The PDK used here is ASAP7 with modified .lib files: the timing, capacitance and power values were changed, while the .lef, .gds and wire RC files are unchanged. All results below are for the modified .lib, and differ from what the original PDK gives.

--- config.mk ---
export PLATFORM = asap7
export DESIGN_NAME = uart_tx_flat
export DESIGN_NICKNAME = d
export VERILOG_FILES = /design/src/rtl/uart_tx_if.sv /design/src/rtl/uart_tx.sv /design/src/flat_wrapper.sv
export SDC_FILE = /design/constraint.sdc
export NUM_CORES = 1
export LEC_CHECK = 0
export ABC_AREA = 0
export BUFFER_PORTS_ARGS = -buffer_cell BUFx2_ASAP7_75t_R
export CAP_MARGIN = 10
export CORE_AREA = 1.5 1.5 9.9 10.1
export CORNER = TC
export DETAILED_ROUTE_END_ITERATION = 8
export DIE_AREA = 0 0 11.4 11.6
export GPL_TIMING_DRIVEN = 0
export RECOVER_POWER = 100
export SKIP_LAST_GASP = 1
export SYNTH_ARGS = -nofsm -noshare
export SYNTH_HDL_FRONTEND = slang
export SYNTH_SLANG_ARGS = --single-unit
export TC_NLDM_LIB_FILES = /design/modified/asap7sc7p5t_AO_RVT_TT_nldm_211120.lib /design/modified/asap7sc7p5t_INVBUF_RVT_TT_nldm_220122.lib /design/modified/asap7sc7p5t_OA_RVT_TT_nldm_211120.lib /design/modified/asap7sc7p5t_SIMPLE_RVT_TT_nldm_211120.lib /design/modified/asap7sc7p5t_SEQ_RVT_TT_nldm_220123.lib
--- constraint.sdc ---
# times in ps, capacitances in fF
create_clock -name clk -period 500 [get_ports clk]
set_input_delay 50 -clock clk [delete_from_list [all_inputs] [get_ports clk]]
set_output_delay 50 -clock clk [all_outputs]
set_load 0.5 [all_outputs]
--- src/rtl/uart_tx_if.sv ---
// uart_tx_if: character handshake between transmit holding logic and the serializer
interface uart_tx_if;
    logic [7:0] data_in;
    logic       data_valid;
    logic       data_ready;
    modport master (output data_in, data_valid, input data_ready);
    modport slave (input data_in, data_valid, output data_ready);
endinterface

--- src/rtl/uart_tx.sv ---
// uart_tx: 16550-style serializer, start + 5..8 data LSB first + optional parity + 1/1.5/2 stop
module uart_tx #(
    parameter int OVERSAMPLE = 16
) (
    input  logic       clk,
    input  logic       rst,
    input  logic       sample_tick,
    output logic       enable_sample,
    input  logic       enable,
    input  logic [3:0] data_bits,
    input  logic       stop_bits,
    input  logic       parity_en,
    input  logic       parity_even,
    input  logic       stick_parity,
    input  logic       break_ctrl,
    uart_tx_if.slave   dif,
    output logic       txd,
    output logic       busy,
    output logic       tx_done
);
    localparam int TW = $clog2(2 * OVERSAMPLE);
    typedef enum logic [2:0] {IDLE, START, DATA, PARITY, STOP} state_t;
    state_t state_q, state_d;
    logic [TW-1:0] tick_q, tick_d, stop_lim_q, lim;
    logic [2:0] bit_q, bit_d, last_q, last_c;
    logic [7:0] shreg_q, shreg_d, mask;
    logic line_q, line_d, busy_d, done_d, ready_q, ready_d, txd_q, txd_d;
    logic par_q, pen_q, par_c, load, step, adv;
    logic [TW-1:0] lim_c;
    assign last_c = data_bits < 4'd5 ? 3'd4 : data_bits > 4'd8 ? 3'd7 : 3'(data_bits - 4'd1);
    assign mask = 8'hFF >> (3'd7 - last_c);
    assign par_c = stick_parity ? ~parity_even : parity_even ? ^(dif.data_in & mask) : ~^(dif.data_in & mask);
    assign lim_c = !stop_bits ? TW'(OVERSAMPLE - 1) : last_c == 3'd4 ? TW'(OVERSAMPLE * 3 / 2 - 1) : TW'(2 * OVERSAMPLE - 1);
    assign step = sample_tick && busy;
    assign lim = state_q == STOP ? stop_lim_q : TW'(OVERSAMPLE - 1);
    assign adv = step && tick_q == lim;
    assign enable_sample = busy;
    assign dif.data_ready = ready_q;
    assign txd = txd_q;
    // next-state, tick/bit counting and next line value
    always_comb begin
        state_d = state_q;
        tick_d = step ? (adv ? '0 : tick_q + TW'(1)) : tick_q;
        bit_d = bit_q;
        shreg_d = shreg_q;
        line_d = line_q;
        busy_d = busy;
        done_d = 1'b0;
        ready_d = ready_q;
        load = 1'b0;
        unique case (state_q)
            IDLE: begin
                ready_d = enable;
                if (dif.data_valid && ready_q) begin
                    load = 1'b1;
                    state_d = START;
                    line_d = 1'b0;
                    busy_d = 1'b1;
                    ready_d = 1'b0;
                    tick_d = '0;
                    bit_d = '0;
                    shreg_d = dif.data_in;
                end
            end
            START: if (adv) begin
                state_d = DATA;
                line_d = shreg_q[0];
                shreg_d = shreg_q >> 1;
            end
            DATA: if (adv) begin
                if (bit_q == last_q) begin
                    state_d = pen_q ? PARITY : STOP;
                    line_d = pen_q ? par_q : 1'b1;
                end else begin
                    bit_d = bit_q + 3'd1;
                    line_d = shreg_q[0];
                    shreg_d = shreg_q >> 1;
                end
            end
            PARITY: if (adv) begin
                state_d = STOP;
                line_d = 1'b1;
            end
            STOP: if (adv) begin
                state_d = IDLE;
                busy_d = 1'b0;
                done_d = 1'b1;
                ready_d = enable;
            end
            default: state_d = IDLE;
        endcase
        txd_d = break_ctrl ? 1'b0 : line_d;
    end
    // state, outputs and per-frame line format registers
    always_ff @(posedge clk or negedge rst) begin
        if (!rst) begin
            state_q <= IDLE;
            tick_q <= '0;
            bit_q <= '0;
            shreg_q <= '0;
            line_q <= 1'b1;
            txd_q <= 1'b1;
            busy <= 1'b0;
            tx_done <= 1'b0;
            ready_q <= 1'b0;
            last_q <= 3'd7;
            par_q <= 1'b0;
            pen_q <= 1'b0;
            stop_lim_q <= TW'(OVERSAMPLE - 1);
        end else begin
            state_q <= state_d;
            tick_q <= tick_d;
            bit_q <= bit_d;
            shreg_q <= shreg_d;
            line_q <= line_d;
            txd_q <= txd_d;
            busy <= busy_d;
            tx_done <= done_d;
            ready_q <= ready_d;
            if (load) begin
                last_q <= last_c;
                par_q <= par_c;
                pen_q <= parity_en;
                stop_lim_q <= lim_c;
            end
        end
    end
endmodule

--- src/flat_wrapper.sv ---
// flat-port wrapper written by rule: the top's interface ports become plain ports
module uart_tx_flat 
#(
    parameter int OVERSAMPLE = 16
)
  (clk, rst, sample_tick, enable_sample, enable, data_bits, stop_bits, parity_en, parity_even, stick_parity, break_ctrl, txd, busy, tx_done, dif_data_in, dif_data_valid, dif_data_ready);
  uart_tx_if dif_i ();
  input  logic clk;
  input  logic rst;
  input  logic sample_tick;
  output logic enable_sample;
  input  logic enable;
  input  logic [3:0] data_bits;
  input  logic stop_bits;
  input  logic parity_en;
  input  logic parity_even;
  input  logic stick_parity;
  input  logic break_ctrl;
  output logic txd;
  output logic busy;
  output logic tx_done;
  input wire logic [$bits(dif_i.data_in)-1:0] dif_data_in;
  input wire logic [$bits(dif_i.data_valid)-1:0] dif_data_valid;
  output wire logic [$bits(dif_i.data_ready)-1:0] dif_data_ready;
  assign dif_i.data_in = dif_data_in;
  assign dif_i.data_valid = dif_data_valid;
  assign dif_data_ready = dif_i.data_ready;
  uart_tx #(.OVERSAMPLE(OVERSAMPLE)) u_core (.clk(clk), .rst(rst), .sample_tick(sample_tick), .enable_sample(enable_sample), .enable(enable), .data_bits(data_bits), .stop_bits(stop_bits), .parity_en(parity_en), .parity_even(parity_even), .stick_parity(stick_parity), .break_ctrl(break_ctrl), .dif(dif_i), .txd(txd), .busy(busy), .tx_done(tx_done));
endmodule
--- asap7_excerpts/config.mk ---
# From asap7/config.mk (excerpt)
# The design's config.mk overrides what is set with ?=.
export DONT_USE_CELLS          = *x1p*_ASAP7* *xp*_ASAP7*
export DONT_USE_CELLS          += SDF* ICG*
export IO_PLACER_H             ?= M4
export IO_PLACER_V             ?= M5
export PLACE_DENSITY ?= 0.60
export MIN_ROUTING_LAYER       ?= M2
export MIN_CLK_ROUTING_LAYER   ?= M4
export MAX_ROUTING_LAYER       ?= M7
--- asap7_excerpts/tech.lef ---
# From asap7/lef/asap7_tech_1x_201209.lef (excerpt)
LAYER M1
  TYPE ROUTING ;
  DIRECTION VERTICAL ;
  PITCH 0.036 ;
  WIDTH 0.018 ;
END M1
LAYER M2
  TYPE ROUTING ;
  DIRECTION HORIZONTAL ;
  WIDTH 0.018 ;
  PITCH 0.045 0.036 ;
END M2
LAYER M3
  TYPE ROUTING ;
  DIRECTION VERTICAL ;
  PITCH 0.036 ;
  WIDTH 0.018 ;
END M3
LAYER M4
  TYPE ROUTING ;
  DIRECTION HORIZONTAL ;
  PITCH 0.048 ;
  WIDTH 0.024 ;
END M4
LAYER M5
  TYPE ROUTING ;
  DIRECTION VERTICAL ;
  PITCH 0.048 ;
  WIDTH 0.024 ;
END M5
LAYER M6
  TYPE ROUTING ;
  DIRECTION HORIZONTAL ;
  PITCH 0.064 ;
  WIDTH 0.032 ;
END M6
LAYER M7
  TYPE ROUTING ;
  DIRECTION VERTICAL ;
  PITCH 0.064 ;
  WIDTH 0.032 ;
  TYPE ROUTING ;
  DIRECTION VERTICAL ;
END M7
# From asap7/lef/asap7sc7p5t_28_R_1x_220121a.lef (excerpt)
SITE asap7sc7p5t
  CLASS CORE ;
  SIZE 0.054 BY 0.270 ;
END asap7sc7p5t
--- asap7_excerpts/setRC.tcl ---
# From asap7/setRC.tcl (excerpt)
# Resistance in kohm and capacitance in fF, per um of wire. Final timing uses extracted values instead.
set_layer_rc -layer M2 -resistance 4.62311E-02 -capacitance 1.84542E-01
set_layer_rc -layer M3 -resistance 3.63251E-02 -capacitance 1.53955E-01
set_layer_rc -layer M4 -resistance 2.03083E-02 -capacitance 1.89434E-01
set_layer_rc -layer M5 -resistance 1.93005E-02 -capacitance 1.71593E-01
set_layer_rc -layer M6 -resistance 1.18619E-02 -capacitance 1.76146E-01
set_layer_rc -layer M7 -resistance 1.25311E-02 -capacitance 1.47030E-01
set_wire_rc -signal -resistance 3.23151E-02 -capacitance 1.73323E-01
set_wire_rc -clock -resistance 5.13971E-02 -capacitance 1.44549E-01
--- asap7_excerpts/modified/cells.lib ---
/* modified .lib (not the original values) */
/* Excerpt of the modified library that the flow read. It holds, for a selection of cell families,
   the type with the most instances after synthesis of the first run. Some cells of the worst setup
   path after synthesis of the first run are included. Some of that path's arcs have their delay
   table, with only the index points near the path's slews and loads. Of an arc's conditions, only
   those that set its delay on the path are kept. The other tables are samples, cut to their first
   index points. All files have the units and conditions of the first. Other cells, attributes and
   tables are omitted. */
/* /design/modified/asap7sc7p5t_AO_RVT_TT_nldm_211120.lib (modified) */
library (asap7sc7p5t_AO_RVT_TT_nldm_211120) {
  delay_model : table_lookup;
  capacitive_load_unit (1,ff);
  leakage_power_unit : "1pW";
  time_unit : "1ps";
  voltage_unit : "1V";
  nom_voltage : 0.7;
  lu_table_template (delay_template_7x7_x1) {
    variable_1 : input_net_transition;
    variable_2 : total_output_net_capacitance;
  }
  power_lut_template (power_template_7x7_x1) {
    variable_1 : input_transition_time;
    variable_2 : total_output_net_capacitance;
  }
  cell (AO221x2_ASAP7_75t_R) {
    area : 0.16038;
    pin (Y) {
      direction : output;
      function : "(A1 * A2) + (B1 * B2) + (C)";
      max_capacitance : 92.16;
      timing () {
        related_pin : "A1";
        timing_sense : positive_unate;
        timing_type : combinational;
        when : "(A2 * B1 * !B2 * !C)";
        cell_fall (delay_template_7x7_x1) {
          index_1 ("5, 10, 20");
          index_2 ("2.88, 5.76, 11.52");
          values ( \
            "71.5808, 83.4596, 103.424", \
            "73.8038, 85.7518, 105.726", \
            "77.5806, 89.561, 109.536" \
          );
        }
      }
    }
    pin (A1) {
      direction : input;
      capacitance : 0.617468;
    }
    pin (A2) {
      direction : input;
      capacitance : 0.572646;
    }
    pin (B1) {
      direction : input;
      capacitance : 0.678002;
    }
    pin (B2) {
      direction : input;
      capacitance : 0.634978;
    }
    pin (C) {
      direction : input;
      capacitance : 0.630481;
    }
  }
  cell (AOI21x1_ASAP7_75t_R) {
    area : 0.11664;
    leakage_power () {
      value : 297.084;
    }
    pin (Y) {
      direction : output;
      function : "(!A1 * !B) + (!A2 * !B)";
      max_capacitance : 23.04;
      internal_power () {
        related_pin : "B";
        when : "(!A1 * !A2)";
        rise_power (power_template_7x7_x1) {
          index_1 ("5, 10");
          index_2 ("0.36, 0.72, 1.44");
          values ( \
            "0.291706, 0.296245, 0.301783", \
            "0.285099, 0.290744, 0.295851" \
          );
        }
      }
    }
    pin (A1) {
      direction : input;
      capacitance : 1.4574;
    }
    pin (A2) {
      direction : input;
      capacitance : 1.26191;
    }
    pin (B) {
      direction : input;
      capacitance : 1.48602;
    }
  }
}
/* /design/modified/asap7sc7p5t_INVBUF_RVT_TT_nldm_220122.lib (modified) */
library (asap7sc7p5t_INVBUF_RVT_TT_nldm_211120) {
  lu_table_template (delay_template_7x7_x1) {
    variable_1 : input_net_transition;
    variable_2 : total_output_net_capacitance;
  }
  cell (BUFx4f_ASAP7_75t_R) {
    area : 0.11664;
    pin (Y) {
      direction : output;
      function : "A";
      max_capacitance : 184.32;
      timing () {
        related_pin : "A";
        timing_sense : positive_unate;
        timing_type : combinational;
        cell_fall (delay_template_7x7_x1) {
          index_1 ("40, 80");
          index_2 ("5.76, 11.52");
          values ( \
            "47.4563, 55.2564", \
            "60.2841, 68.3207" \
          );
        }
      }
    }
    pin (A) {
      direction : input;
      capacitance : 1.50628;
    }
  }
  cell (BUFx6f_ASAP7_75t_R) {
    area : 0.1458;
    leakage_power () {
      value : 1080.48;
    }
    pin (Y) {
      direction : output;
      function : "A";
      max_capacitance : 184.32;
    }
    pin (A) {
      direction : input;
      capacitance : 1.80431;
    }
  }
  cell (INVx1_ASAP7_75t_R) {
    area : 0.04374;
    leakage_power () {
      value : 75.715;
    }
    pin (Y) {
      direction : output;
      function : "!A";
      max_capacitance : 46.08;
      timing () {
        related_pin : "A";
        timing_sense : negative_unate;
        timing_type : combinational;
        cell_rise (delay_template_7x7_x1) {
          index_1 ("5, 10");
          index_2 ("0.72, 1.44");
          values ( \
            "7.04529, 10.0381", \
            "8.87335, 11.8482" \
          );
        }
      }
    }
    pin (A) {
      direction : input;
      capacitance : 0.805906;
    }
  }
}
/* /design/modified/asap7sc7p5t_OA_RVT_TT_nldm_211120.lib (modified) */
library (asap7sc7p5t_OA_RVT_TT_nldm_211120) {
  lu_table_template (delay_template_7x7_x1) {
    variable_1 : input_net_transition;
    variable_2 : total_output_net_capacitance;
  }
  cell (OA211x2_ASAP7_75t_R) {
    area : 0.11664;
    leakage_power () {
      value : 446.818;
    }
    pin (Y) {
      direction : output;
      function : "(A1 * B * C) + (A2 * B * C)";
      max_capacitance : 92.16;
      timing () {
        related_pin : "A1";
        timing_sense : positive_unate;
        timing_type : combinational;
        cell_rise (delay_template_7x7_x1) {
          index_1 ("5, 10, 20");
          index_2 ("1.44, 2.88");
          values ( \
            "33.864, 39.2532", \
            "35.6777, 41.0738", \
            "39.6618, 45.0384" \
          );
        }
      }
    }
    pin (A1) {
      direction : input;
      capacitance : 0.522258;
    }
    pin (A2) {
      direction : input;
      capacitance : 0.553092;
    }
    pin (B) {
      direction : input;
      capacitance : 0.421379;
    }
    pin (C) {
      direction : input;
      capacitance : 0.432766;
    }
  }
}
/* /design/modified/asap7sc7p5t_SIMPLE_RVT_TT_nldm_211120.lib (modified) */
library (asap7sc7p5t_SIMPLE_RVT_TT_nldm_211120) {
  lu_table_template (delay_template_7x7_x1) {
    variable_1 : input_net_transition;
    variable_2 : total_output_net_capacitance;
  }
  power_lut_template (power_template_7x7_x1) {
    variable_1 : input_transition_time;
    variable_2 : total_output_net_capacitance;
  }
  cell (AND2x2_ASAP7_75t_R) {
    area : 0.08748;
    leakage_power () {
      value : 250.143;
    }
    pin (Y) {
      direction : output;
      function : "(A * B)";
      max_capacitance : 92.16;
      timing () {
        related_pin : "B";
        timing_sense : positive_unate;
        timing_type : combinational;
        cell_rise (delay_template_7x7_x1) {
          index_1 ("5, 10, 20");
          index_2 ("1.44, 2.88");
          values ( \
            "22.6833, 26.9096", \
            "24.6191, 28.8375", \
            "28.1854, 32.3726" \
          );
        }
      }
    }
    pin (A) {
      direction : input;
      capacitance : 0.705656;
    }
    pin (B) {
      direction : input;
      capacitance : 0.76843;
    }
  }
  cell (NAND2x1_ASAP7_75t_R) {
    area : 0.08748;
    leakage_power () {
      value : 170.61;
    }
    pin (Y) {
      direction : output;
      function : "(!A) + (!B)";
      max_capacitance : 46.08;
      timing () {
        related_pin : "A";
        timing_sense : negative_unate;
        timing_type : combinational;
        cell_rise (delay_template_7x7_x1) {
          index_1 ("5, 10");
          index_2 ("0.72, 1.44");
          values ( \
            "14.6317, 18.8112", \
            "17.0504, 21.3671" \
          );
        }
      }
      internal_power () {
        related_pin : "B";
        rise_power (power_template_7x7_x1) {
          index_1 ("5, 10, 20");
          index_2 ("0.72, 1.44");
          values ( \
            "0.267575, 0.278219", \
            "0.257048, 0.265388", \
            "0.246635, 0.25298" \
          );
        }
      }
    }
    pin (A) {
      direction : input;
      capacitance : 1.16842;
    }
    pin (B) {
      direction : input;
      capacitance : 1.16859;
    }
  }
  cell (NOR2x1_ASAP7_75t_R) {
    area : 0.08748;
    leakage_power () {
      value : 202.695;
    }
    pin (Y) {
      direction : output;
      function : "(!A * !B)";
      max_capacitance : 46.08;
      timing () {
        related_pin : "A";
        timing_sense : negative_unate;
        timing_type : combinational;
        cell_rise (delay_template_7x7_x1) {
          index_1 ("5, 10");
          index_2 ("0.72, 1.44");
          values ( \
            "17.0929, 22.2601", \
            "19.8621, 25.07" \
          );
        }
      }
    }
    pin (A) {
      direction : input;
      capacitance : 1.01137;
    }
    pin (B) {
      direction : input;
      capacitance : 1.02735;
    }
  }
  cell (OR3x1_ASAP7_75t_R) {
    area : 0.08748;
    leakage_power () {
      value : 196.585;
    }
    pin (Y) {
      direction : output;
      function : "(A) + (B) + (C)";
      max_capacitance : 46.08;
      timing () {
        related_pin : "B";
        timing_sense : positive_unate;
        timing_type : combinational;
        cell_fall (delay_template_7x7_x1) {
          index_1 ("20, 40");
          index_2 ("1.44, 2.88, 5.76, 11.52");
          values ( \
            "41.8094, 48.99, 61.4463, 84.5976", \
            "47.2834, 54.523, 67.0198, 90.1592" \
          );
        }
      }
    }
    pin (A) {
      direction : input;
      capacitance : 0.668405;
    }
    pin (B) {
      direction : input;
      capacitance : 0.62496;
    }
    pin (C) {
      direction : input;
      capacitance : 0.625283;
    }
  }
  cell (TIEHIx1_ASAP7_75t_R) {
    area : 0.04374;
    leakage_power () {
      value : 1.58707;
    }
    pin (H) {
      direction : output;
      function : "1";
    }
  }
  cell (XNOR2x2_ASAP7_75t_R) {
    area : 0.16038;
    leakage_power () {
      value : 404.478;
    }
    pin (Y) {
      direction : output;
      function : "(A * B) + (!A * !B)";
      max_capacitance : 92.16;
    }
    pin (A) {
      direction : input;
      capacitance : 1.05047;
    }
    pin (B) {
      direction : input;
      capacitance : 1.01558;
    }
  }
  cell (XOR2x2_ASAP7_75t_R) {
    area : 0.16038;
    pin (Y) {
      direction : output;
      function : "(A * !B) + (!A * B)";
      max_capacitance : 92.16;
      timing () {
        related_pin : "B";
        timing_sense : negative_unate;
        timing_type : combinational;
        when : "A";
        cell_rise (delay_template_7x7_x1) {
          index_1 ("20, 40");
          index_2 ("1.44, 2.88");
          values ( \
            "50.9482, 56.0648", \
            "58.8812, 64.0867" \
          );
        }
      }
    }
    pin (A) {
      direction : input;
      capacitance : 0.994504;
    }
    pin (B) {
      direction : input;
      capacitance : 1.04979;
    }
  }
}
/* /design/modified/asap7sc7p5t_SEQ_RVT_TT_nldm_220123.lib (modified) */
library (asap7sc7p5t_SEQ_RVT_TT_nldm_220123) {
  lu_table_template (delay_template_7x7) {
    variable_1 : input_net_transition;
    variable_2 : total_output_net_capacitance;
  }
  power_lut_template (passive_power_template_7x1) {
    variable_1 : input_transition_time;
  }
  cell (DFFASRHQNx1_ASAP7_75t_R) {
    area : 0.37908;
    leakage_power () {
      value : 403.977;
    }
    pin (QN) {
      direction : output;
      function : "IQN";
      max_capacitance : 46.08;
      timing () {
        related_pin : "CLK";
        timing_sense : non_unate;
        timing_type : rising_edge;
        cell_fall (delay_template_7x7) {
          index_1 ("5, 10");
          index_2 ("1.44, 2.88");
          values ( \
            "63.9463, 73.9377", \
            "65.8437, 75.8399" \
          );
        }
      }
    }
    pin (CLK) {
      direction : input;
      capacitance : 0.462899;
      internal_power () {
        when : "(!D * !RESETN * !SETN * !QN)";
        rise_power (passive_power_template_7x1) {
          index_1 ("5, 10, 20");
          values ( \
            "0.344448, 0.340699, 0.334404" \
          );
        }
      }
    }
    pin (D) {
      direction : input;
      capacitance : 0.561679;
    }
    pin (RESETN) {
      direction : input;
      capacitance : 0.73979;
    }
    pin (SETN) {
      direction : input;
      capacitance : 1.07945;
    }
    ff (IQN,IQNN) {
      clear : "!SETN";
      clocked_on : "CLK";
      next_state : "!D";
      preset : "!RESETN";
    }
  }
}
The following results are with the modified .lib, not the original.
* The excerpt's cells in the synthesized netlist of the first run
** Cells by type
- DFFASRHQNx1 :: number 30, area of all instances 11.372 µm²
- NAND2x1 :: number 19, area of all instances 1.662 µm²
- INVx1 :: number 17, area of all instances 0.744 µm²
- AOI21x1 :: number 14, area of all instances 1.633 µm²
- OA211x2 :: number 9, area of all instances 1.050 µm²
- OR3x1 :: number 9, area of all instances 0.787 µm²
- AND2x2 :: number 8, area of all instances 0.700 µm²
- XNOR2x2 :: number 7, area of all instances 1.123 µm²
- XOR2x2 :: number 4, area of all instances 0.642 µm²
- BUFx6f :: number 3, area of all instances 0.437 µm²
- BUFx4f :: number 2, area of all instances 0.233 µm²
- NOR2x1 :: number 2, area of all instances 0.175 µm²
- AO221x2 :: number 1, area of all instances 0.160 µm²
- TIEHIx1 :: number 1, area of all instances 0.044 µm²
- types not in the excerpt (19) :: number 58, area of all instances 6.561 µm²
- all cells :: number 184, area of all instances 27.323 µm²

* Slew, load and delay along the worst setup path after synthesis of the first run
No wires, ideal clock.
** Start of the path
- Path kind :: register to register
- Clock arrival at the launching flip-flop :: 0.0 ps
** Arcs
- DFFASRHQNx1 :: timing arc CLK to QN, transitions rise to fall, slew at the input 0.0 ps, output load 1.80 fF, arc delay 64.6 ps, output arrival 64.6 ps
- BUFx6f :: timing arc A to Y, transitions fall to fall, slew at the input 33.4 ps, output load 10.84 fF, arc delay 45.6 ps, output arrival 110.1 ps
- AND2x4 :: timing arc A to Y, transitions fall to fall, slew at the input 25.8 ps, output load 7.04 fF, arc delay 36.2 ps, output arrival 146.4 ps
- AO31x2 :: timing arc A3 to Y, transitions fall to fall, slew at the input 21.2 ps, output load 0.62 fF, arc delay 41.3 ps, output arrival 187.7 ps
- AO221x2 :: timing arc A1 to Y, transitions fall to fall, slew at the input 13.9 ps, output load 5.89 fF, arc delay 87.7 ps, output arrival 275.4 ps
- BUFx4f :: timing arc A to Y, transitions fall to fall, slew at the input 54.0 ps, output load 9.25 fF, arc delay 56.7 ps, output arrival 332.1 ps
- OR3x1 :: timing arc B to Y, transitions fall to fall, slew at the input 31.3 ps, output load 3.48 fF, arc delay 54.7 ps, output arrival 386.8 ps
- XOR2x2 :: timing arc B to Y, transitions fall to rise, slew at the input 36.8 ps, output load 0.77 fF, arc delay 55.2 ps, output arrival 442.0 ps
- AND2x2 :: timing arc B to Y, transitions rise to rise, slew at the input 14.2 ps, output load 0.56 fF, arc delay 23.6 ps, output arrival 465.5 ps
** End of the path
- Data arrival time :: 465.5 ps
- Data required time :: 478.0 ps
- Path slack :: 12.4 ps

The following results are with the modified .lib, not the original.
==> results.cfg, run 1 <==
[status]
status = complete, but fails checks
violations = hold timing

[global_route]
grt_max_degree = 31
grt_pass1_vias = 1808
grt.overflow.total = 0
gr-usage-m3 = 0.0908
groute.layer.m2.usage = 0.109
gr-usage-m4 = 0.0203
top_usage_layer = M2
grtUsageTotal = 0.0478
wire_length_of_the_first_global_routing_pass_um = 847

[cells_and_area]
syn_to_final_growth_pct = 26.2
sequential_cell_area_um2 = 11.4
fillers = 391
n_antenna_cell = 0
layout.nets = 279
area_used_by_multi_input_combinational_logic_um2 = 14.2
post_route_cells_drive_above_1_share = 0.384

[cts]
cts.sinks = 30
tritoncts = done
cts_buffer_depth = 2
path_clk_slew_ps = 51
cts-buffers-inserted = 5
cts_htree_levels = 2
cts_root_cell = BUFx2
clk-insertion-delay-late_ps = 86

[pwr]
power.static_leakage_nw = 54.6
clock_power_share = 0.112
vdd_ir_drop_max_mv = 3.09
p_sw_frac = 0.390
p_sw_w = 0.000194
cellPowerDensity_nw_per_um2 = 14400
seq_power_share = 0.355
combPwrFrac = 0.533
internal_dissipation_w = 0.000304

[setup_path]
critical_path_cell_with_the_highest_stage_delay = DFFASRHQNx1
worstRegToRegCells = 9
critPathKind = flip-flop to flip-flop
crit_chain = BUFx6f > INVx3 > AO31x2 > AO221x2 > BUFx6f > NAND2x2 > AND2x2 > OA211x2 > AOI21x1
critical_path.top_delay_family = compound AO/OA/AOI/OAI gates
worst-path-max-fanout = 8
worst_path_largest_cell_delay_ps = 80
crit_cells = 9
r2r_slack_ps = 15
timing.critical_path.to_type = flip-flop
timing.critical_path.to = u_core.shreg_q[2]
r2r_start = u_core.state_q[2]
worstPathArrival_ps = 544
worstSetupStartpointType = flip-flop
endpoint_required_time_on_the_critical_path_ps = 559
worst_r2r_endpoint = u_core.shreg_q[2]
critical_path.most_common_cell = BUFx6f
worstSetupStartpoint = u_core.state_q[2]
timing.critical_path.buf_inv = 3

[route]
drcViolationCount = 0
routed-via-count = 1905
drt_pre_antenna_iters = 3
final_antenna_net_count = 0
total_detailed_routing_wirelength_um = 501
vias_per_cell = 5.95
average_wire_per_cell_in_the_routed_design_um = 1.57
drt_iter0_drc = 43

[sta]
rsz0062_at_grt = no
fin_crit_sh = 0.970
clock-skew-final_ps = 10.3
slew_headroom = 0.370
finalMaxSlewViolations = 0
worst_hold_slack_ps = -1.40
finalSetupViolCount = 0
tightestPinTransition_ps = 202
setup_ws_ps = 14.9
hold_viol = 6
period_needed_ps = 485
setup_tns_ps = 0
max_clock_freq_ghz = 2.06

[floorplan]
floorplan.initialDensity = 0.390
core.rowCount = 31
placeableCoreArea_um2 = 70.1
die_width_um = 11.4
floorplan.io_pins = 27
fp.dieArea_um2 = 132
die_height_um = 11.6

[logic_synthesis]
synth_largest_type_area_fraction = 0.416
synth.area.top_cells = DFFASRHQNx1 42%, NAND2x1 6.1%, AOI21x1 6.0%
synth-seq-area-share = 0.416
dominant_cell_type_by_area_after_synthesis = DFFASRHQNx1
synthesis.yosys.warnings = 1
synth_common_cells = 30 x DFFASRHQNx1, 19 x NAND2x1, 17 x INVx1
share_of_synthesized_registers_carrying_an_async_set_or_reset = 1.00
synth_area_per_cell_um2 = 0.148
synth.cell_area_um2 = 27.3
synthesis.instances = 184
synth.distinct_cells = 33
synthMostInstantiatedCell = DFFASRHQNx1
synth-main-ff-cell = DFFASRHQNx1
ys_seq_elements = 30

[worst_hold_path]
hold_path.class = input port to asynchronous set/reset pin

[placement]
placement.io_buffers = 26
detailed_place_hpwl_um = 369
worst_case_setup_slack_after_placement_ps = -12.4
routabilityCongestion = 0.522

[flow_run]
number_of_max_cap_violations = 0
## cell usage in the layout, fill, tap and decap left out, drive strengths merged
cell type	count
AO31	3
AO21	10
OR4	3
OA21	3
AO32	3
OA211	9
NAND2	23
AOI211	1
AND3	8
AND2	10
OR3	9
AOI21	14
AOI22	1
AND4	3
OR2	2
NOR3	1
AO221	1
OAI21	8
DFFASRHQN	30
XNOR2	7
NOR2	3
XOR2	4
TIEHI	30
BUF	53
INV	18
OR5	1
## cell type report
type	count	share of cell area
multi-input cells	127	0.412
flip-flops and latches	30	0.330
repair buffers	37	0.0896
well taps	62	0.0524
tie cells	30	0.0381
plain buffers	8	0.0275
clock buffers	8	0.0266
inverters	18	0.0237
## through the flow
step	instance area [um^2]	cells	utilization	total power [W]
after floorplan	28.6	213	-	0.000403
after global placement	32.3	301	0.461	0.000431
after detailed placement	32.3	301	0.461	0.000433
after CTS	33.7	313	0.481	0.000493
after global routing	34.5	320	0.492	0.000516
final	34.5	320	0.492	0.000498
## layer usage
metal / vias to the layer above / share of wire / routed length (um)
M2: 1076 / 0.42 / 212
M4: 13 / 0.074 / 37
M6: 0 / 0 / 0
M3: 68 / 0.48 / 239
M5: 0 / 0.022 / 11
M7: - / 0 / 0
M1: 748 / - / -
## worst register-to-register path: stages, from the launching register on
cell and delay, ps:
DFFASRHQNx1 80, BUFx6f 43, INVx3 24, AO31x2 48, AO221x2 75, BUFx6f 41
NAND2x2 23, AND2x2 43, OA211x2 57, AOI21x1 26
## flip-flops by register name, summed over array words and instances (netlist names)
| name | count |
|---|---|
| u_core.last_q | 2 |
| u_core.bit_q | 3 |
| u_core.txd | 1 |
| u_core.shreg_q | 8 |
| u_core.par_q | 1 |
| u_core.tick_q | 5 |
| u_core.pen_q | 1 |
| u_core.busy | 1 |
| u_core.tx_done | 1 |
| u_core.stop_lim_q | 2 |
| u_core.state_q | 3 |
| u_core.dif.data_ready | 1 |
| u_core.line_q | 1 |
## power groups by stage
stage               clock (W)  sequential (W)  combinational [W]
finish              0.0000556        0.000177           0.000265
global route        0.0000584        0.000180           0.000278
CTS                 0.0000562        0.000177           0.000260
detailed placement          0        0.000181           0.000252
global placement            0        0.000180           0.000250
floorplan                   0        0.000178           0.000226
## worst min path at each step
stage,startpoint,endpoint,slack [ps],cells after the start
finish,rst,u_core.tick_q[0],-1,1
global route,rst,u_core.tick_q[0],1,1
CTS,rst,u_core.tick_q[0],1,1
detailed placement,u_core.shreg_q[3],u_core.shreg_q[3],77,1
global placement,u_core.shreg_q[6],u_core.shreg_q[6],76,1
floorplan,rst,u_core.last_q[0],21,0
## kinds of logic after synthesis
| kind of cell | share of synthesized area |
|---|---|
| flops | 0.416 |
| other cells | 0.00160 |
| xor+xnor | 0.0646 |
| simple gates | 0.224 |
| compound gates | 0.232 |
| buf+inv | 0.0619 |
## timing repair
action	in CTS	in global routing
hold buffers	1	0
resized for setup	0	3
setup buffers	3	7
endpoints found under the hold margin	1	0
pin swaps	0	1
endpoints found under the setup margin	3	10
Power figures use the tool's default switching activity.
==> run 2: changes to the inputs <==
- CTS_BUF_LIST: not set -> BUFx2_ASAP7_75t_R BUFx4_ASAP7_75t_R BUFx8_ASAP7_75t_R
The following results are with the modified .lib, not the original.
==> results.cfg, run 2 (synthesis results as in run 1) <==
[cells_and_area]
n_antenna_cell = 0
final_cell_count_no_fill = 319
layout.nets = 278
largest_register_ffs = 8
post_route_cells_drive_above_1_share = 0.381
most-common-layout-cells = 36 x BUFx2, 30 x DFFASRHQNx1, 30 x TIEHIx1
area_used_by_multi_input_combinational_logic_um2 = 14.2
fillers = 395
sequential_cell_area_um2 = 11.4
syn_to_final_growth_pct = 25.5
layout.cells.most_common = BUFx2
largest-register = u_core.shreg_q
largestRegisters = u_core.shreg_q: 8 flops, u_core.tick_q: 5 flops

[cts]
cts.sinks = 30
cts_root_cell = BUFx2
cts_htree_levels = 2
clk-insertion-delay-late_ps = 86
cts-buffers-inserted = 5
cts_buffer_depth = 2
tritoncts = done
path_clk_slew_ps = 50

[setup_path]
endpoint_required_time_on_the_critical_path_ps = 558
worst_r2r_endpoint = u_core.shreg_q[2]
critPathKind = flip-flop to flip-flop
worstSetupStartpointType = flip-flop
timing.critical_path.to_type = flip-flop
worstRegToRegCells = 9
worstPathArrival_ps = 550
r2r_start = u_core.state_q[1]
worst-path-max-fanout = 8
r2r_slack_ps = 8

[sta]
finalSetupViolCount = 0
tightestPinTransition_ps = 202
setup_tns_ps = 0
finalMaxSlewViolations = 0
slew_headroom = 0.370
fin_crit_sh = 0.983
worst_hold_slack_ps = -1.03
period_needed_ps = 492
max_clock_freq_ghz = 2.03
hold_viol = 3
clock-skew-final_ps = 10.6

[route]
drcViolationCount = 0
final_antenna_net_count = 0
vias_per_cell = 5.97
drt_pre_antenna_iters = 3
routed-via-count = 1904
average_wire_per_cell_in_the_routed_design_um = 1.57
total_detailed_routing_wirelength_um = 501
drt_iter0_drc = 36

[flow_run]
number_of_max_cap_violations = 0

[pwr]
clock_power_share = 0.098
p_sw_w = 0.000193
power.static_leakage_nw = 53.7
vdd_ir_drop_max_mv = 2.79
internal_dissipation_w = 0.000297
combPwrFrac = 0.540
p_sw_frac = 0.394
cellPowerDensity_nw_per_um2 = 14300
seq_power_share = 0.361

[global_route]
grt_pass1_vias = 1800
wire_length_of_the_first_global_routing_pass_um = 841
grt.overflow.total = 0
grtUsageTotal = 0.0475
grt_max_degree = 31

[status]
status = complete, but fails checks
violations = hold timing

[worst_hold_path]
hold_path.class = input port to asynchronous set/reset pin

[floorplan]
floorplan.io_pins = 27
die_width_um = 11.4
placeableCoreArea_um2 = 70.1
fp.dieArea_um2 = 132
core.rowCount = 31
die_height_um = 11.6
floorplan.initialDensity = 0.390

[placement]
detailed_place_hpwl_um = 369
numPlacedInstances = 301
routabilityCongestion = 0.522
placement.io_buffers = 26
==> run 2: cell types whose count changed in the layout (fill, tap and decap cells not counted), sizes merged <==
cell and change:
INV +1, BUF -2
==> run 2: layout make-up <==
type / count / share of cell area
multi-input combinational: 127 / 0.415
tie: 30 / 0.0383
clock inverter: 1 / 0.00170
timing repair buffer: 36 / 0.0885
sequential: 30 / 0.332
buffer: 8 / 0.0276
inverter: 18 / 0.0238
clock buffer: 7 / 0.0208
tap: 62 / 0.0527
==> run 2: layer usage <==
metal,vias to the layer above,track usage,wire [um]
M1,746,-,-
M2,1073,0.109,213
M3,72,0.0896,237
M4,13,0.0203,38
M5,0,0.0133,11
M6,0,0,0
M7,-,0,0
==> run 2: what timing repair did <==
action / in CTS / in global routing
resized for setup: 0 / 3
endpoints found under the setup margin: 3 / 10
hold buffers: 1 / 0
pin swaps: 0 / 1
hold endpoints to repair: 1 / 0
setup buffers: 3 / 6
==> run 2: worst max-delay path: stages, from the launching register on <==
cell,delay [ps]
DFFASRHQNx1,78
BUFx6f,42
AND2x4,36
AO31x2,42
AO221x2,75
BUFx6f,41
NAND2x2,22
AND2x2,43
OA211x2,57
AOI21x1,26
==> run 2: worst max-delay path by stage <==
stage                      start           endpoint  slack (ps)
4_1_cts        u_core.state_q[2]  u_core.shreg_q[5]          -4
6_report       u_core.state_q[1]  u_core.shreg_q[2]           8
5_1_grt        u_core.state_q[1]  u_core.shreg_q[4]          -1
3_5_place_dp   u_core.state_q[0]  u_core.shreg_q[1]         -12
2_1_floorplan  u_core.state_q[1]    u_core.bit_q[1]          12
3_3_place_gp   u_core.state_q[0]  u_core.shreg_q[1]         -12
==> run 2: power by group through the flow <==
stage	Combinational (W)	Clock, W	Sequential, W
floorplan	0.000226	0	0.000178
global placement	0.000250	0	0.000180
detailed placement	0.000252	0	0.000181
CTS	0.000260	0.0000489	0.000177
global route	0.000278	0.0000511	0.000180
finish	0.000265	0.0000482	0.000177
==> run 2: metrics by stage <==
step / setup slack (ps) / cell area (um^2) / total power [W] / utilization
after global routing: -1.06 / 34.3 / 0.000508 / 0.489
after global placement: -12.0 / 32.3 / 0.000431 / 0.461
final: 8.44 / 34.3 / 0.000490 / 0.489
after floorplan: 12.4 / 28.6 / 0.000403 / -
after CTS: -3.94 / 33.5 / 0.000486 / 0.478
after detailed placement: -12.4 / 32.3 / 0.000433 / 0.461
==> run 3: changes to the inputs <==
- BUFFER_PORTS_ARGS: -buffer_cell BUFx2_ASAP7_75t_R -> -buffer_cell BUFx4_ASAP7_75t_R
- CORE_AREA: 1.5 1.5 9.9 10.1 -> 1.5 1.5 13.3 7.7
- DIE_AREA: 0 0 11.4 11.6 -> 0 0 14.8 9.2
The following results are with the modified .lib, not the original.
==> results.cfg, run 3 (synthesis results as in run 1) <==
[cts]
path_clk_slew_ps = 30
cts-buffers-inserted = 5
tritoncts = done
cts_htree_levels = 2
cts_root_cell = BUFx4
cts.sinks = 30
cts_buffer_depth = 2
clk-insertion-delay-late_ps = 87

[pwr]
cellPowerDensity_nw_per_um2 = 14400
power.static_leakage_nw = 55.7
vdd_ir_drop_max_mv = 4.38

[flow_run]
number_of_max_cap_violations = 0

[setup_path]
r2r_slack_ps = 6
critical_path_cell_with_the_highest_stage_delay = AO221x2
endpoint_required_time_on_the_critical_path_ps = 570
critical_path.top_delay_family = simple AND/OR/NAND/NOR gates
critPathKind = flip-flop to flip-flop
worstRegToRegCells = 6
worst_r2r_endpoint = u_core.bit_q[1]
r2r_start = u_core.busy
timing.critical_path.to_type = flip-flop
worst_path_largest_cell_delay_ps = 110
timing.critical_path.buf_inv = 1
crit_chain = OR5x1 > AO221x2 > BUFx6f > OR3x1 > XOR2x2 > AND2x2
worstSetupStartpointType = flip-flop
worstPathArrival_ps = 563
worst-path-max-fanout = 6

[global_route]
wire_length_of_the_first_global_routing_pass_um = 849
grt.overflow.total = 0
grtUsageTotal = 0.0502
grt_max_degree = 31
grt_pass1_vias = 1700

[sta]
fin_crit_sh = 0.987
max_clock_freq_ghz = 2.03
tightestPinTransition_ps = 218
slew_headroom = 0.320
hold_viol = 0
worst_hold_slack_ps = 16.7
setup_tns_ps = 0
clock-skew-final_ps = 5.48
period_needed_ps = 494
finalSetupViolCount = 0
finalMaxSlewViolations = 0
rsz0062_at_grt = yes

[route]
total_detailed_routing_wirelength_um = 524
drcViolationCount = 0
vias_per_cell = 6.44
final_antenna_net_count = 0
drt_iter0_drc = 32
average_wire_per_cell_in_the_routed_design_um = 1.72
drt_pre_antenna_iters = 2
routed-via-count = 1965

[floorplan]
floorplan.initialDensity = 0.391
placeableCoreArea_um2 = 69.9
fp.dieArea_um2 = 136
core.rowCount = 22
die_height_um = 9.20
floorplan.io_pins = 27
die_width_um = 14.8

[cells_and_area]
syn_to_final_growth_pct = 26.1
n_antenna_cell = 0
largest_register_ffs = 8
area_used_by_multi_input_combinational_logic_um2 = 14.2
fillers = 381
sequential_cell_area_um2 = 11.4
largestRegisters = u_core.shreg_q: 8 flops, u_core.tick_q: 5 flops
largest-register = u_core.shreg_q
layout.cells.most_common = BUFx4
post_route_cells_drive_above_1_share = 0.391
postLayoutCellArea_um2 = 34.5
most-common-layout-cells = 31 x BUFx4, 30 x DFFASRHQNx1, 30 x TIEHIx1
layout.nets = 282

[status]
status = complete, no violations

[placement]
routabilityCongestion = 0.513
placement.io_buffers = 26
postPlaceCellArea_um2 = 32.5
detailed_place_hpwl_um = 402

[worst_hold_path]
timing.hold.worst_path_depth = 3
hold_path.class = input port to flip-flop
worstHoldEndpoint = u_core.dif.data_ready
worst_hold_startpoint = enable
## run 3: final cells by class
cell class / instances / share of cell area
multi-input combinational: 127 / 0.412
sequential: 30 / 0.330
timing repair buffer: 40 / 0.111
tie: 30 / 0.0381
tap: 44 / 0.0372
buffer: 8 / 0.0266
inverter: 18 / 0.0237
clock buffer: 6 / 0.0178
clock inverter: 2 / 0.00338
## run 3: worst min-delay path: stages
cell and delay [ps]:
BUFx4 34, OAI21x1 20, AOI22x1 18
## run 3: how the worst max path moves through the flow
stage,start,endpoint,slack (ps),cells after the start
6_report,u_core.busy,u_core.bit_q[1],6,6
5_1_grt,u_core.busy,u_core.bit_q[1],-2,6
2_1_floorplan,u_core.state_q[1],u_core.bit_q[1],12,8
4_1_cts,u_core.busy,u_core.bit_q[1],4,6
3_5_place_dp,sample_tick,u_core.bit_q[1],-12,8
3_3_place_gp,sample_tick,u_core.bit_q[1],-12,8
## run 3: repair_timing
| item | 4_1_cts | 5_1_grt |
|---|---|---|
| setup endpoints to repair | 3 | 3 |
| hold endpoints to repair | 25 | 1 |
| gates cloned | 0 | 0 |
| gates resized for setup | 1 | 1 |
| hold buffers | 1 | 1 |
| setup buffers | 8 | 4 |
| pin swaps | 1 | 1 |
## run 3: through the flow
| step | std cells | worst slack (ps) | power (W) | utilization |
|---|---|---|---|---|
| finish | 305 | 6.38 | 0.000495 | 0.493 |
| global route | 305 | -1.71 | 0.000514 | 0.493 |
| CTS | 300 | 4.20 | 0.000491 | 0.487 |
| detailed placement | 283 | -11.9 | 0.000437 | 0.465 |
| global placement | 283 | -11.9 | 0.000436 | 0.465 |
| floorplan | 213 | 12.4 | 0.000403 | - |
## run 3: metal layers
metal  up-vias  GRT usage  wire length [um]  part of all wire
M4          32     0.0260                51             0.097
M3          97     0.0700               199              0.38
M1         754          -                 -                 -
M2        1080      0.138               251              0.48
M7           -          0                 0                 0
M5           2     0.0176                21             0.040
M6           0          0                 0                 0
## run 3: report_power, final
| part | internal (W) | total [W] | switching (W) |
|---|---|---|---|
| Combinational | 0.000135 | 0.000271 | 0.000135 |
| Clock | 0.0000199 | 0.0000464 | 0.0000265 |
| Sequential | 0.000145 | 0.000178 | 0.0000331 |
